--- config.mk ---
export PLATFORM = asap7
export DESIGN_NAME = oam_dma
export DESIGN_NICKNAME = d
export VERILOG_FILES = /design/src/rtl/oam_dma.sv
export SDC_FILE = /design/constraint.sdc
export NUM_CORES = 1
export LEC_CHECK = 0
export BUFFER_PORTS_ARGS = -buffer_cell BUFx2_ASAP7_75t_R
export CAP_MARGIN = 10
export CELL_PAD_IN_SITES_DETAIL_PLACEMENT = 1
export CELL_PAD_IN_SITES_GLOBAL_PLACEMENT = 2
export CORE_MARGIN = 2
export CORE_UTILIZATION = 32
export CORNER = BC
export CTS_CLUSTER_DIAMETER = 20
export DETAILED_ROUTE_END_ITERATION = 16
export GPL_ROUTABILITY_DRIVEN = 0
export PLACE_DENSITY_LB_ADDON = 0.1
export SYNTH_ARGS = -nofsm -noshare
export SYNTH_HDL_FRONTEND = slang
export SYNTH_SLANG_ARGS = --single-unit
--- constraint.sdc ---
# times in ps, capacitances in fF
create_clock -name i_clk -period 230 [get_ports i_clk]
set_input_delay 0 -clock i_clk [delete_from_list [all_inputs] [get_ports i_clk]]
set_output_delay 0 -clock i_clk [all_outputs]
set_load 2 [all_outputs]
--- src/rtl/oam_dma.sv ---
// OAM DMA engine: a CPU write to 16'h4014 stalls the CPU and copies the 256-byte page
// {page,8'h00}..{page,8'hFF} to 16'h2004 as alternating read/write bus cycles.
// All state updates on the falling edge of i_clk, gated by i_clk_en.
//
// Ports:
//   i_clk, i_reset_n          clock (falling-edge active), async active-low reset
//   i_clk_en                  CPU cycle enable
//   i_cpu_rw/address/data     CPU bus as driven by the 6502 (rw: 1=read)
//   o_cpu_rdy                 1 = CPU may run, 0 = CPU stalled
//   o_dma_active              1 = DMA owns the bus (o_rw/o_address/o_data valid)
//   o_rw/o_address/o_data     DMA bus master outputs
//   i_data                    read data returned to the DMA
//
// Optional build macro OAM_DMA_DEBUG_EN adds o_debug_state (3 bits) and o_debug_count (8 bits).
module oam_dma (
  input  logic        i_clk,
  input  logic        i_reset_n,
  input  logic        i_clk_en,
  input  logic        i_cpu_rw,
  input  logic [15:0] i_cpu_address,
  input  logic [7:0]  i_cpu_data,
  output logic        o_cpu_rdy,
  output logic        o_dma_active,
  output logic        o_rw,
  output logic [15:0] o_address,
  output logic [7:0]  o_data,
  input  logic [7:0]  i_data
`ifdef OAM_DMA_DEBUG_EN
  ,
  output logic [2:0]  o_debug_state,
  output logic [7:0]  o_debug_count
`endif
);

  typedef enum logic [2:0] {
    StIdle  = 3'd0,
    StHalt  = 3'd1,
    StAlign = 3'd2,
    StRead  = 3'd3,
    StWrite = 3'd4
  } state_e;

  state_e     r_state;
  logic       r_put;
  logic [7:0] r_count;
  logic [7:0] r_page;
  logic [7:0] r_latch;

  logic w_trigger;
  assign w_trigger = ~i_cpu_rw && (i_cpu_address == 16'h4014);

  always_ff @(negedge i_clk or negedge i_reset_n) begin
    if (!i_reset_n) begin
      r_state <= StIdle;
      r_put   <= 1'b0;
      r_count <= 8'h00;
      r_page  <= 8'h00;
      r_latch <= 8'h00;
    end else if (i_clk_en) begin
      r_put <= ~r_put;
      unique case (r_state)
        StIdle: begin
          // A trigger while busy falls outside this branch and is ignored.
          if (w_trigger) begin
            r_page  <= i_cpu_data;
            r_count <= 8'h00;
            r_state <= StHalt;
          end
        end
        StHalt: begin
          // r_put flips on this edge: r_put=1 now means the next cycle is a get cycle.
          if (r_put) r_state <= StRead;
          else       r_state <= StAlign;
        end
        StAlign: r_state <= StRead;
        StRead: begin
          r_latch <= i_data;
          r_state <= StWrite;
        end
        StWrite: begin
          if (r_count == 8'hFF) begin
            r_state <= StIdle;
          end else begin
            r_count <= r_count + 8'h01;
            r_state <= StRead;
          end
        end
        default: r_state <= StIdle;
      endcase
    end
  end

  // Outputs decode registered state only; i_data never reaches an output combinationally.
  always_comb begin
    o_cpu_rdy    = 1'b1;
    o_dma_active = 1'b0;
    o_rw         = 1'b1;
    o_address    = 16'h0000;
    o_data       = r_latch;
    unique case (r_state)
      StIdle: ;
      StHalt, StAlign: begin
        o_cpu_rdy    = 1'b0;
        o_dma_active = 1'b1;
        o_address    = {r_page, 8'h00};
      end
      StRead: begin
        o_cpu_rdy    = 1'b0;
        o_dma_active = 1'b1;
        o_address    = {r_page, r_count};
      end
      StWrite: begin
        o_cpu_rdy    = 1'b0;
        o_dma_active = 1'b1;
        o_rw         = 1'b0;
        o_address    = 16'h2004;
      end
      default: ;
    endcase
  end

`ifdef OAM_DMA_DEBUG_EN
  assign o_debug_state = r_state;
  assign o_debug_count = r_count;
`endif

endmodule

Word-level counts from Yosys, hierarchy flattened
Index checks and enable logic that the tools add are counted.
{"block": "totals", "output_inout_bits": 27, "regBits": 28, "memories": 0, "latch_bits": 0, "ram_bits": 0, "word_cells": 36, "romBits": 0}
{"block": "op_classes", "n_mux": 11, "shift": 0, "n_reduce_logical": 9, "multipliers": 0, "magnitude_cmp": 0, "n_div": 0, "add_sub_neg": 1, "n_eq_ne": 8, "n_bitwise": 2}
{"op": "$pmux 16 s3", "n": 1}
{"op": "$eq 16x15->1 const B", "n": 1}
{"op": "$mux 8", "n": 2}
{"op": "$pmux 8 s2", "n": 1}
{"op": "$pmux 3 s5", "n": 1}
{"op": "$add 8x1->8 const B", "n": 1}
{"op": "$eq 8x8->1 const B", "n": 1}
{"op": "$eq 3x2->1 const B", "n": 2}
{"op": "$mux 1", "n": 4}
{"op": "$ne 2x2->1 const B", "n": 2}
{"op": "$reduce_and 2->1", "n": 2}
{"op": "$reduce_and 4->1", "n": 1}
{"op": "$reduce_or 4->1", "n": 1}
{"op": "$eq 3x1->1 const B", "n": 1}
{"op": "$eq 3x3->1 const B", "n": 1}
{"op": "$logic_not 3->1", "n": 1}
{"op": "$mux 3", "n": 1}
{"op": "$reduce_and 3->1", "n": 1}
{"op": "$mux 2", "n": 1}
{"op": "$not 1->1", "n": 2}
{"op": "$reduce_bool 2->1", "n": 1}
{"op": "$reduce_or 2->1", "n": 1}
{"op": "$logic_and 1x1->1", "n": 1}

Logic depth before layout (Yosys ltp)
Gate-level depths: netlist of run 1.
{"block": "depth", "ltp_word": 4, "depth_mapped": 7}

==> reports/metrics.cfg, run 1 <==
[synth]
netlist_area_um2 = 23.6
ys_warn_count = 1
yosysUniqueCellTypes = 27
ys_ff_latch = 28
netlist_instances = 175
avgSynthCellArea_um2 = 0.135
ys_seq_area_share_pct = 45.0

[drt]
topRoutingLayerUsed = M5
first_iter_violations = 23
wl_m4_um = 54
routed_wl_um = 633
dr.pass1.iters = 4
drt-m2-wl_um = 224
viasPerCell = 5.45
drc_errors = 0
num_vias = 2124
wl_per_cell_um = 1.62
ant_nets = 0
wl_m3_um = 291

[timing]
tightest_slew_ps = 101
finalHoldViolations = 0
finalSetupViolCount = 27
rsz0062_at_grt = true
slew_headroom_pct = 68.5
fin_tns_setup_ps = -1275
fin_ws_ps = -69.7
slew_violations = 0
hold_ws_ps = 48.4
final.setup_skew_ps = 5.61

[clock_tree]
cts.sinks = 28
clk_pin_slew_ps = 12
clockBufferDepth = 2
htreeDepth = 1
insertion_delay_ps = 53
cts_made_buffers = 3
cts_tree = built
cts_root_buf = BUFx2

[job]
maxCapViolations = 0

[critical_path]
crit_type = flip-flop to output pin
cp_max_fo = 5
cp.arrival_ps = 300
reg2reg_from = r_state[0]
worstSetupEndpointType = output pin
cp-startpoint = r_state[0]
start_kind = flip-flop
worstPathRequired_ps = 230

[floorplanning]
die_height_um = 12.6
die_width_um = 12.6
die_area_um2 = 158
core_area_um2 = 71.4
std_cell_rows = 31
start_util_pct = 33.1
io_pins = 63

[run_status]
violations = negative setup slack
status = complete, but fails checks

[grt]
track_usage_pct = 4.76
grt_pass1_wl_um = 1000
grt_overflow = 0
grt_pass1_vias = 2196
grt_max_degree = 29

[pwr]
pwr_density_cell_nw_per_um2 = 34000
power.leakage_nw = 22.8
total_power_mw = 1.29
ir_drop_uv = 7550

[placement]
placedCellCount = 343
port-buffer-count = 62
dp_hpwl_um = 496

[layout]
drive_gt1_share_pct = 46.3
fin_nets = 365
final_cells = 390
final_cell_mix = 57 x BUFx3, 50 x INVx1, 39 x BUFx2
final_common_cell = BUFx3
area_growth_syn_to_layout_pct = 60.8
n_antenna_cell = 0
final_core_util_pct = 53.1

[worst_hold_path]
min_from = r_page[7]
hold_path.class = flip-flop to flip-flop

-- power by group --
group,internal [mW],switching (mW)
Clock,0.108,0.114
Sequential,0.248,0.0473
Combinational,0.426,0.348
-- cell usage after synthesis --
cell,n,area share [%]
OAI21x1,5,2.5
BUFx3,3,1.1
DFFASRHQNx1,28,45
OR2x2,4,1.5
AO21x1,7,2.6
AND4x1,3,1.3
AO21x2,2,0.86
AOI21x1,2,0.99
XNOR2x2,1,0.68
AO22x1,4,2.2
NOR2x1,19,7.0
NAND2x1,20,7.4
OR4x2,1,0.49
AO221x1,1,0.62
AOI22x1,1,0.62
TIEHIx1,1,0.19
BUFx2,4,1.2
NAND2x2,1,0.62
OA21x2,16,6.9
OR5x1,1,0.49
OR3x1,8,3.0
AOI211x1,2,1.5
OR4x1,7,3.0
AND2x2,2,0.74
BUFx6f,1,0.62
AND3x1,6,2.2
INVx1,25,4.6
-- state kept, by name (all words and copies together) (netlist names) --
register,flops
o_data,8
r_state,3
r_page,8
r_count,8
r_put,1
-- cells by family (layout without fill, tap and decap cells) --
logic type / Yosys count / count (layout) / share of synthesized area, %
AO/OA/AOI/OAI: 40 / 40 / 18.8
XOR/XNOR: 1 / 1 / 0.679
buffers and inverters: 33 / 159 / 7.60
flip-flops: 28 / 28 / 45.0
other: 1 / 28 / 0.185
AND/OR/NAND/NOR: 72 / 72 / 27.8
-- per-layer routing --
layer  track usage, %  vias up
M3               9.04      119
M5               3.27        0
M2               8.58     1077
M7                  0        -
M6                  0        0
M1                  -      856
M4               2.62       72
-- repair_timing --
action	4_1_cts	5_1_grt
setup buffers	13	2
hold endpoints to repair	0	0
cloned	0	1
pin swaps	4	5
hold buffers	0	0
resized for setup	39	6
setup endpoints to repair	27	35
-- final timing paths --
kind,depth (start not counted),to,slack [ps]
max,6,o_address[15],-70
max in group asynchronous,1,r_state[1],128
min in group asynchronous,1,o_data[7],73
min reg2reg,2,r_page[7],48
min,2,r_page[7],48
max reg2reg,9,r_count[2],9
-- worst max-delay path, cell delays in order (launching register included) --
cell and delay [ps]:
DFFASRHQNx1 44, BUFx3 18, NAND2x2 11, NAND2x2 15
BUFx6f 19, NOR2x1 8, BUFx3 15
-- stage by stage --
step                      instance area (µm²)  setup slack (ps)
after CTS                                37.4             -69.3
after global placement                   33.4             -41.1
after global routing                     38.0             -79.6
after floorplan                          25.5             -25.2
after detailed placement                 33.4             -42.2
final                                    38.0             -69.7
-- area by class of cell --
type / count / area (µm²)
inverter: 24 / 1.11
clock inverter: 28 / 1.22
tie: 28 / 1.22
multi-input combinational: 113 / 12.1
timing repair buffer: 103 / 9.19
sequential: 28 / 10.6
fill: 556 / 33.5
clock buffer: 4 / 0.656
tap: 62 / 1.81
Power figures use the tool's default switching activity.
==> run 2: changes to the inputs <==
--- a/config.mk
+++ b/config.mk
@@ -5,12 +5,13 @@
 export SDC_FILE = /design/constraint.sdc
 export NUM_CORES = 1
 export LEC_CHECK = 0
+export ABC_AREA = 1
 export BUFFER_PORTS_ARGS = -buffer_cell BUFx2_ASAP7_75t_R
 export CAP_MARGIN = 10
 export CELL_PAD_IN_SITES_DETAIL_PLACEMENT = 1
 export CELL_PAD_IN_SITES_GLOBAL_PLACEMENT = 2
 export CORE_MARGIN = 2
-export CORE_UTILIZATION = 32
+export CORE_UTILIZATION = 34
 export CORNER = BC
 export CTS_CLUSTER_DIAMETER = 20
 export DETAILED_ROUTE_END_ITERATION = 16
==> run 2 against run 1 <==
The run still ends with negative setup slack unresolved. Setup slack gained 6.6 ps. Power shrank 8.2%. Synthesized cell count up 26%. Flip-flop and latch count unchanged. Combinational power is 5.2% lower. Clock power about the same. Non-clock buffer count down 3. Global-route usage is 0.32 points higher. Design area is 16% higher. Synthesized area rose by 27%. Largest cell class unchanged. Highest routed layer unchanged.
==> reports/metrics.cfg, run 2 <==
[run_status]
status = complete, but fails checks  ; unchanged
violations = negative setup slack  ; unchanged

[critical_path]
slowest_delay_ps = 46  ; was 44 ps
worstPathRequired_ps = 230  ; about the same
rr_worst_depth = 6  ; was 9
crit_type = flip-flop to output pin  ; unchanged
cp_max_fo = 4  ; was 5
cpMostUsedCell = INVx2
r2r_slack_ps = 40  ; was 9 ps
worstSetupEndpointType = output pin  ; unchanged
reg2reg_to = r_count[3]  ; was r_count[2]
cp-startpoint = r_state[2]  ; was r_state[0]
start_kind = flip-flop  ; unchanged
path_cells = INVx2 > AND3x2 > NOR2x2 > INVx2 > BUFx2  ; was BUFx3 > NAND2x2 > NAND2x2 > BUFx6f > NOR2x1 > BUFx3
cpMaxStageDelayCell = DFFASRHQNx1  ; unchanged
reg2reg_from = r_state[0]  ; unchanged
crit_end = o_dma_active  ; was o_address[15]
cp.arrival_ps = 293  ; was 300 ps

[clock_tree]
cts_made_buffers = 3  ; unchanged
clockBufferDepth = 2  ; unchanged
cts.sinks = 28  ; unchanged
htreeDepth = 1  ; unchanged
insertion_delay_ps = 54  ; was 53 ps
hold_buffers = 0  ; unchanged
clk_pin_slew_ps = 12  ; about the same
cts_root_buf = BUFx2  ; unchanged
cts_tree = built  ; unchanged

[placement]
dp_slack_ps = -27.3  ; was -42.2 ps
port-buffer-count = 62  ; unchanged
placed_area_um2 = 39.8  ; was 33.4 µm²
dp_hpwl_um = 560  ; was 496 µm

[drt]
dr.pass1.iters = 2  ; was 4
wl_per_cell_um = 1.63  ; was 1.62 µm
first_iter_violations = 50  ; was 23
wl_m3_um = 336  ; was 291 µm
viasPerCell = 5.51  ; was 5.45
drt-m2-wl_um = 248  ; was 224 µm
wl_m4_um = 83  ; was 54 µm
routed_wl_um = 719  ; was 633 µm
ant_nets = 0  ; unchanged
num_vias = 2424  ; was 2124
drc_errors = 0  ; unchanged

[pwr]
power.leakage_nw = 25.7  ; was 22.8 nW
ir_drop_uv = 6840  ; was 7550 µV
pwr_density_cell_nw_per_um2 = 26900  ; was 34000 nW/µm²
total_power_mw = 1.18  ; was 1.29 mW

[synth]
synth_ff_type = DFFASRHQNx1  ; unchanged
yosysUniqueCellTypes = 27  ; unchanged
ys_top_cells_by_area = DFFASRHQNx1 35%, NAND3x1 11%, AO21x1 6.1%, NOR2x1 6.1%, NAND2x1 5.8%  ; was DFFASRHQNx1 45%, NAND2x1 7.4%, NOR2x1 7.0%, OA21x2 6.9%, INVx1 4.6%
ys_seq_area_share_pct = 35.4  ; was 45.0%
ys_ff_latch = 28  ; unchanged
netlist.area_leader.share_pct = 35.4  ; was 45.0%
avgSynthCellArea_um2 = 0.136  ; was 0.135 µm²
ys_async_sr_fraction_pct = 100  ; unchanged
ys_warn_count = 1  ; unchanged
netlist_area_um2 = 30.0  ; was 23.6 µm²
netlist_instances = 221  ; was 175
synth_largest_area_cell = DFFASRHQNx1  ; unchanged
ys_top_cells_by_count = 28 x DFFASRHQNx1, 28 x INVx1, 21 x AO21x1, 21 x NOR2x1  ; was 28 x DFFASRHQNx1, 25 x INVx1, 20 x NAND2x1, 19 x NOR2x1, 16 x OA21x2

[floorplanning]
std_cell_rows = 34  ; was 31
die_height_um = 13.4  ; was 12.6 µm
die_area_um2 = 179  ; was 158 µm²
start_util_pct = 35.2  ; was 33.1%
core_area_um2 = 85.3  ; was 71.4 µm²
io_pins = 63  ; unchanged
die_width_um = 13.4  ; was 12.6 µm

[grt]
track_usage_pct = 5.08  ; was 4.76%
grt_pass1_wl_um = 1190  ; was 1000 µm
grt_max_degree = 29  ; unchanged
grt_pass1_vias = 2599  ; was 2196
grt_overflow = 0  ; unchanged

[layout]
n_antenna_cell = 0  ; unchanged
final_design_area_no_fill_um2 = 44.0  ; was 38.0 µm²
final_cell_mix = 50 x INVx1, 50 x BUFx3, 41 x BUFx2  ; was 57 x BUFx3, 50 x INVx1, 39 x BUFx2
drive_gt1_share_pct = 42.2  ; was 46.3%
fin_nets = 409  ; was 365
area_growth_syn_to_layout_pct = 46.6  ; was 60.8%

[timing]
slew_violations = 0  ; unchanged
finalHoldViolations = 0  ; unchanged
rsz0062_at_grt = true  ; unchanged
fin_ws_ps = -63.1  ; was -69.7 ps
slew_headroom_pct = 70.8  ; was 68.5%
fin_tns_setup_ps = -1149  ; was -1275 ps
tightest_slew_ps = 93.4  ; was 101 ps
finalSetupViolCount = 27  ; unchanged
final.setup_skew_ps = 6.37  ; was 5.61 ps

[job]
maxCapViolations = 0  ; unchanged

[worst_hold_path]
hold_path.class = flip-flop to flip-flop  ; unchanged

==> run 2: report_power, final <==
part | total [mW] | switching (mW) | internal [mW]
clock | 0.221 | 0.114 | 0.107
sequential | 0.230 | 0.0228 | 0.207
combinational | 0.734 | 0.393 | 0.341
total | 1.18 | 0.530 | 0.655
==> run 2: critical path, delay by kind of cell, from the launching register on <==
kind	cells	cell delay (ps)
flip-flops	1	46
AND/OR/NAND/NOR	2	45
buffers and inverters	3	33
==> run 2: cell families after synthesis <==
family,count (synthesis),synth area share [%]
flip-flops,28,35.4
AO/OA/AOI/OAI,42,14.2
other,1,0.146
XOR/XNOR,1,0.535
AND/OR/NAND/NOR,110,41.9
buffers and inverters,39,7.83
==> run 2: repair_timing <==
action	in CTS	in global routing
cloned	1	0
resized for setup	42	8
pin swaps	5	3
setup buffers	6	3
setup endpoints to repair	27	27
==> run 2: per-stage QoR <==
stage | std cells | util, % | hold slack, ps
2_1_floorplan | 248 | - | 44.2
3_3_place_gp | 399 | 46.7 | 47.3
3_5_place_dp | 399 | 46.7 | 47.6
4_1_cts | 437 | 50.8 | 47.9
5_1_grt | 440 | 51.6 | 49.7
6_report | 440 | 51.6 | 47.6
==> run 2: layer usage <==
metal	GRT usage [%]	part of all wire, %
M6	0	0
M4	3.44	12
M7	0	0
M5	2.69	7.1
M3	9.82	47
M2	9.05	34
==> run 2: final cells by class <==
class	count	area (µm²)
Fill cell	651	41.3
Multi-Input combinational cell	154	17.9
Sequential cell	28	10.6
Timing Repair Buffer	100	8.89
Tap cell	68	1.98
Inverter	30	1.46
Clock inverter	28	1.22
Tie cell	28	1.22
Clock buffer	4	0.656
==> run 2: worst min-delay path by stage <==
stage                 endpoint  slack [ps]  depth (start not counted)  startpoint
floorplan           r_state[1]          44                          1  r_state[1]
global placement     r_page[2]          47                          2   r_page[2]
detailed placement   r_page[3]          48                          2   r_page[3]
CTS                  r_page[4]          48                          2   r_page[4]
global route         r_page[1]          50                          2   r_page[1]
finish               r_page[4]          48                          2   r_page[4]
==> run 3: changes to the inputs <==
--- a/config.mk
+++ b/config.mk
@@ -17,6 +17,7 @@
 export DETAILED_ROUTE_END_ITERATION = 16
 export GPL_ROUTABILITY_DRIVEN = 0
 export PLACE_DENSITY_LB_ADDON = 0.1
+export SETUP_SLACK_MARGIN = 20.0
 export SYNTH_ARGS = -nofsm -noshare
 export SYNTH_HDL_FRONTEND = slang
 export SYNTH_SLANG_ARGS = --single-unit
==> run 3 against run 2 <==
The run still ends with negative setup slack unresolved. Non-clock buffer count rose by 4. Global-route usage about the same. Die area stayed put. Register-to-register slack worse by 13 ps. Count of clock-buffer cells in the layout stayed put. Design area increased by 2.0%. Clock skew decreased by 0.086 ps.
==> reports/metrics.cfg, run 3 (synthesis results as in run 2) <==
[run_status]
status = complete, but fails checks  ; unchanged
violations = negative setup slack  ; unchanged

[clock_tree]
cts.sinks = 28  ; unchanged
clockBufferDepth = 2  ; unchanged
cts_root_buf = BUFx2  ; unchanged
cts_tree = built  ; unchanged
cts_made_buffers = 3  ; unchanged
insertion_delay_ps = 53  ; was 54 ps
htreeDepth = 1  ; unchanged
hold_buffers = 0  ; unchanged
clk_pin_slew_ps = 14  ; was 12 ps

[timing]
tightest_slew_ps = 98.9  ; was 93.4 ps
fin_ws_ps = -65.9  ; was -63.1 ps
finalSetupViolCount = 27  ; unchanged
hold_ws_ps = 48.1  ; was 47.6 ps
slew_headroom_pct = 69.1  ; was 70.8%
final.setup_skew_ps = 6.28  ; was 6.37 ps
slew_violations = 0  ; unchanged
rsz0062_at_grt = true  ; unchanged
finalHoldViolations = 0  ; unchanged

[floorplanning]
die_area_um2 = 179  ; unchanged
start_util_pct = 35.2  ; unchanged
io_pins = 63  ; unchanged
die_height_um = 13.4  ; unchanged
std_cell_rows = 34  ; unchanged
core_area_um2 = 85.3  ; unchanged
die_width_um = 13.4  ; unchanged

[layout]
n_antenna_cell = 0  ; unchanged
final_common_cell = BUFx3
final_core_util_pct = 52.6  ; was 51.6%
drive_gt1_share_pct = 45.6  ; was 42.2%
fin_nets = 412  ; was 409
area_growth_syn_to_layout_pct = 49.6  ; was 46.6%
final_cell_mix = 57 x BUFx3, 51 x INVx1, 41 x BUFx2  ; was 50 x INVx1, 50 x BUFx3, 41 x BUFx2

[drt]
first_iter_violations = 39  ; was 50
ant_nets = 0  ; unchanged
dr.pass1.iters = 2  ; unchanged
wl_m3_um = 333  ; was 336 µm
wl_m4_um = 87  ; was 83 µm
viasPerCell = 5.50  ; was 5.51
num_vias = 2438  ; was 2424
drc_errors = 0  ; unchanged
routed_wl_um = 721  ; was 719 µm
drt-m2-wl_um = 258  ; was 248 µm
wl_per_cell_um = 1.63  ; about the same

[worst_hold_path]
whs_endpoint = o_data[0]  ; was r_page[4]
hold_path.class = flip-flop to flip-flop  ; unchanged
holdPathStages = 2  ; unchanged
min_from = o_data[0]  ; was r_page[4]

[grt]
grt_max_degree = 29  ; unchanged
grt_pass1_vias = 2509  ; was 2599
grt_pass1_wl_um = 1200  ; was 1190 µm
grt_overflow = 0  ; unchanged
track_usage_pct = 5.03  ; was 5.08%

[critical_path]
reg2reg_from = r_state[0]  ; unchanged
cpLargestDelayFamily = flip-flops  ; unchanged
worstSetupEndpointType = output pin  ; unchanged
cp.arrival_ps = 296  ; was 293 ps
rr_worst_depth = 7  ; was 6
slowest_delay_ps = 53  ; was 46 ps
worstPathRequired_ps = 230  ; about the same
reg2reg_to = o_data[2]  ; was r_count[3]
cp_max_fo = 9  ; was 4
path_buf_inv = 2  ; was 3
path_cells = INVx1 > AND3x4 > AND2x2 > BUFx3  ; was INVx2 > AND3x2 > NOR2x2 > INVx2 > BUFx2
cpMaxStageDelayCell = DFFASRHQNx1  ; unchanged
start_kind = flip-flop  ; unchanged
r2r_slack_ps = 26  ; was 40 ps
crit_type = flip-flop to output pin  ; unchanged

[pwr]
total_power_mw = 1.20  ; was 1.18 mW
pwr_density_cell_nw_per_um2 = 26700  ; was 26900 nW/µm²
power.leakage_nw = 26.5  ; was 25.7 nW
ir_drop_uv = 9950  ; was 6840 µV

[job]
maxCapViolations = 0  ; unchanged

[placement]
dp_slack_ps = -24.8  ; was -27.3 ps
port-buffer-count = 62  ; unchanged
dp_hpwl_um = 573  ; was 560 µm

==> run 3: cell count changes in the layout (fill, tap and decap cells not counted), sizes merged <==
cell	before	now
BUF	104	108
AND3	20	19
==> run 3: tightest hold or removal path, stage by stage, from the launching register on <==
cell,delay (ps)
DFFASRHQNx1,38
INVx1,8
AO21x1,15
==> run 3: per-layer routing <==
metal  up-vias  track usage, %  share of wire [%]
M1         978               -                  -
M3         138            9.84                 46
M5           0            1.81                5.7
M6           0               0                  0
M4          56            3.26                 12
M7           -               0                  0
M2        1266            9.71                 36
==> run 3: how the worst max path moves through the flow <==
stage               slack, ps  cells past startpoint             to              from
detailed placement        -25                      9     r_count[2]  i_cpu_address[5]
CTS                       -65                      4   o_address[2]        r_state[0]
floorplan                 -12                      4   o_address[2]        r_state[1]
global placement          -21                      9     r_count[2]          i_cpu_rw
global route              -74                      4  o_address[13]        r_state[0]
finish                    -66                      4   o_address[6]        r_state[0]
==> run 3: what timing repair did <==
action	in CTS	in global routing
setup buffers	8	4
gates resized for setup	28	0
endpoints found under the setup margin	27	33
hold endpoints to repair	0	0
pin swaps	3	1
==> run 3: final cells by class <==
type	instances	area, µm²
Timing Repair Buffer	104	9.04
Clock buffer	4	0.656
Clock inverter	28	1.22
Sequential cell	28	10.6
Tie cell	28	1.22
Fill cell	664	40.4
Multi-Input combinational cell	153	18.6
Tap cell	68	1.98
Inverter	30	1.52
==> run 3: metrics by stage <==
step           TNS [ps]  cells  cell area [µm²]
2_1_floorplan      -109    248             33.2
3_3_place_gp       -489    400             41.5
3_5_place_dp       -549    400             41.5
4_1_cts           -1215    439             44.5
5_1_grt           -1434    443             44.8
6_report          -1218    443             44.8
==> run 3: where the power goes <==
part / switching, mW / total (mW) / leakage [nW] / internal (mW)
Clock: 0.115 / 0.223 / 1.04 / 0.108
Combinational: 0.405 / 0.746 / 22.2 / 0.341
Sequential: 0.0215 / 0.228 / 3.19 / 0.207
Total: 0.542 / 1.20 / 26.5 / 0.656
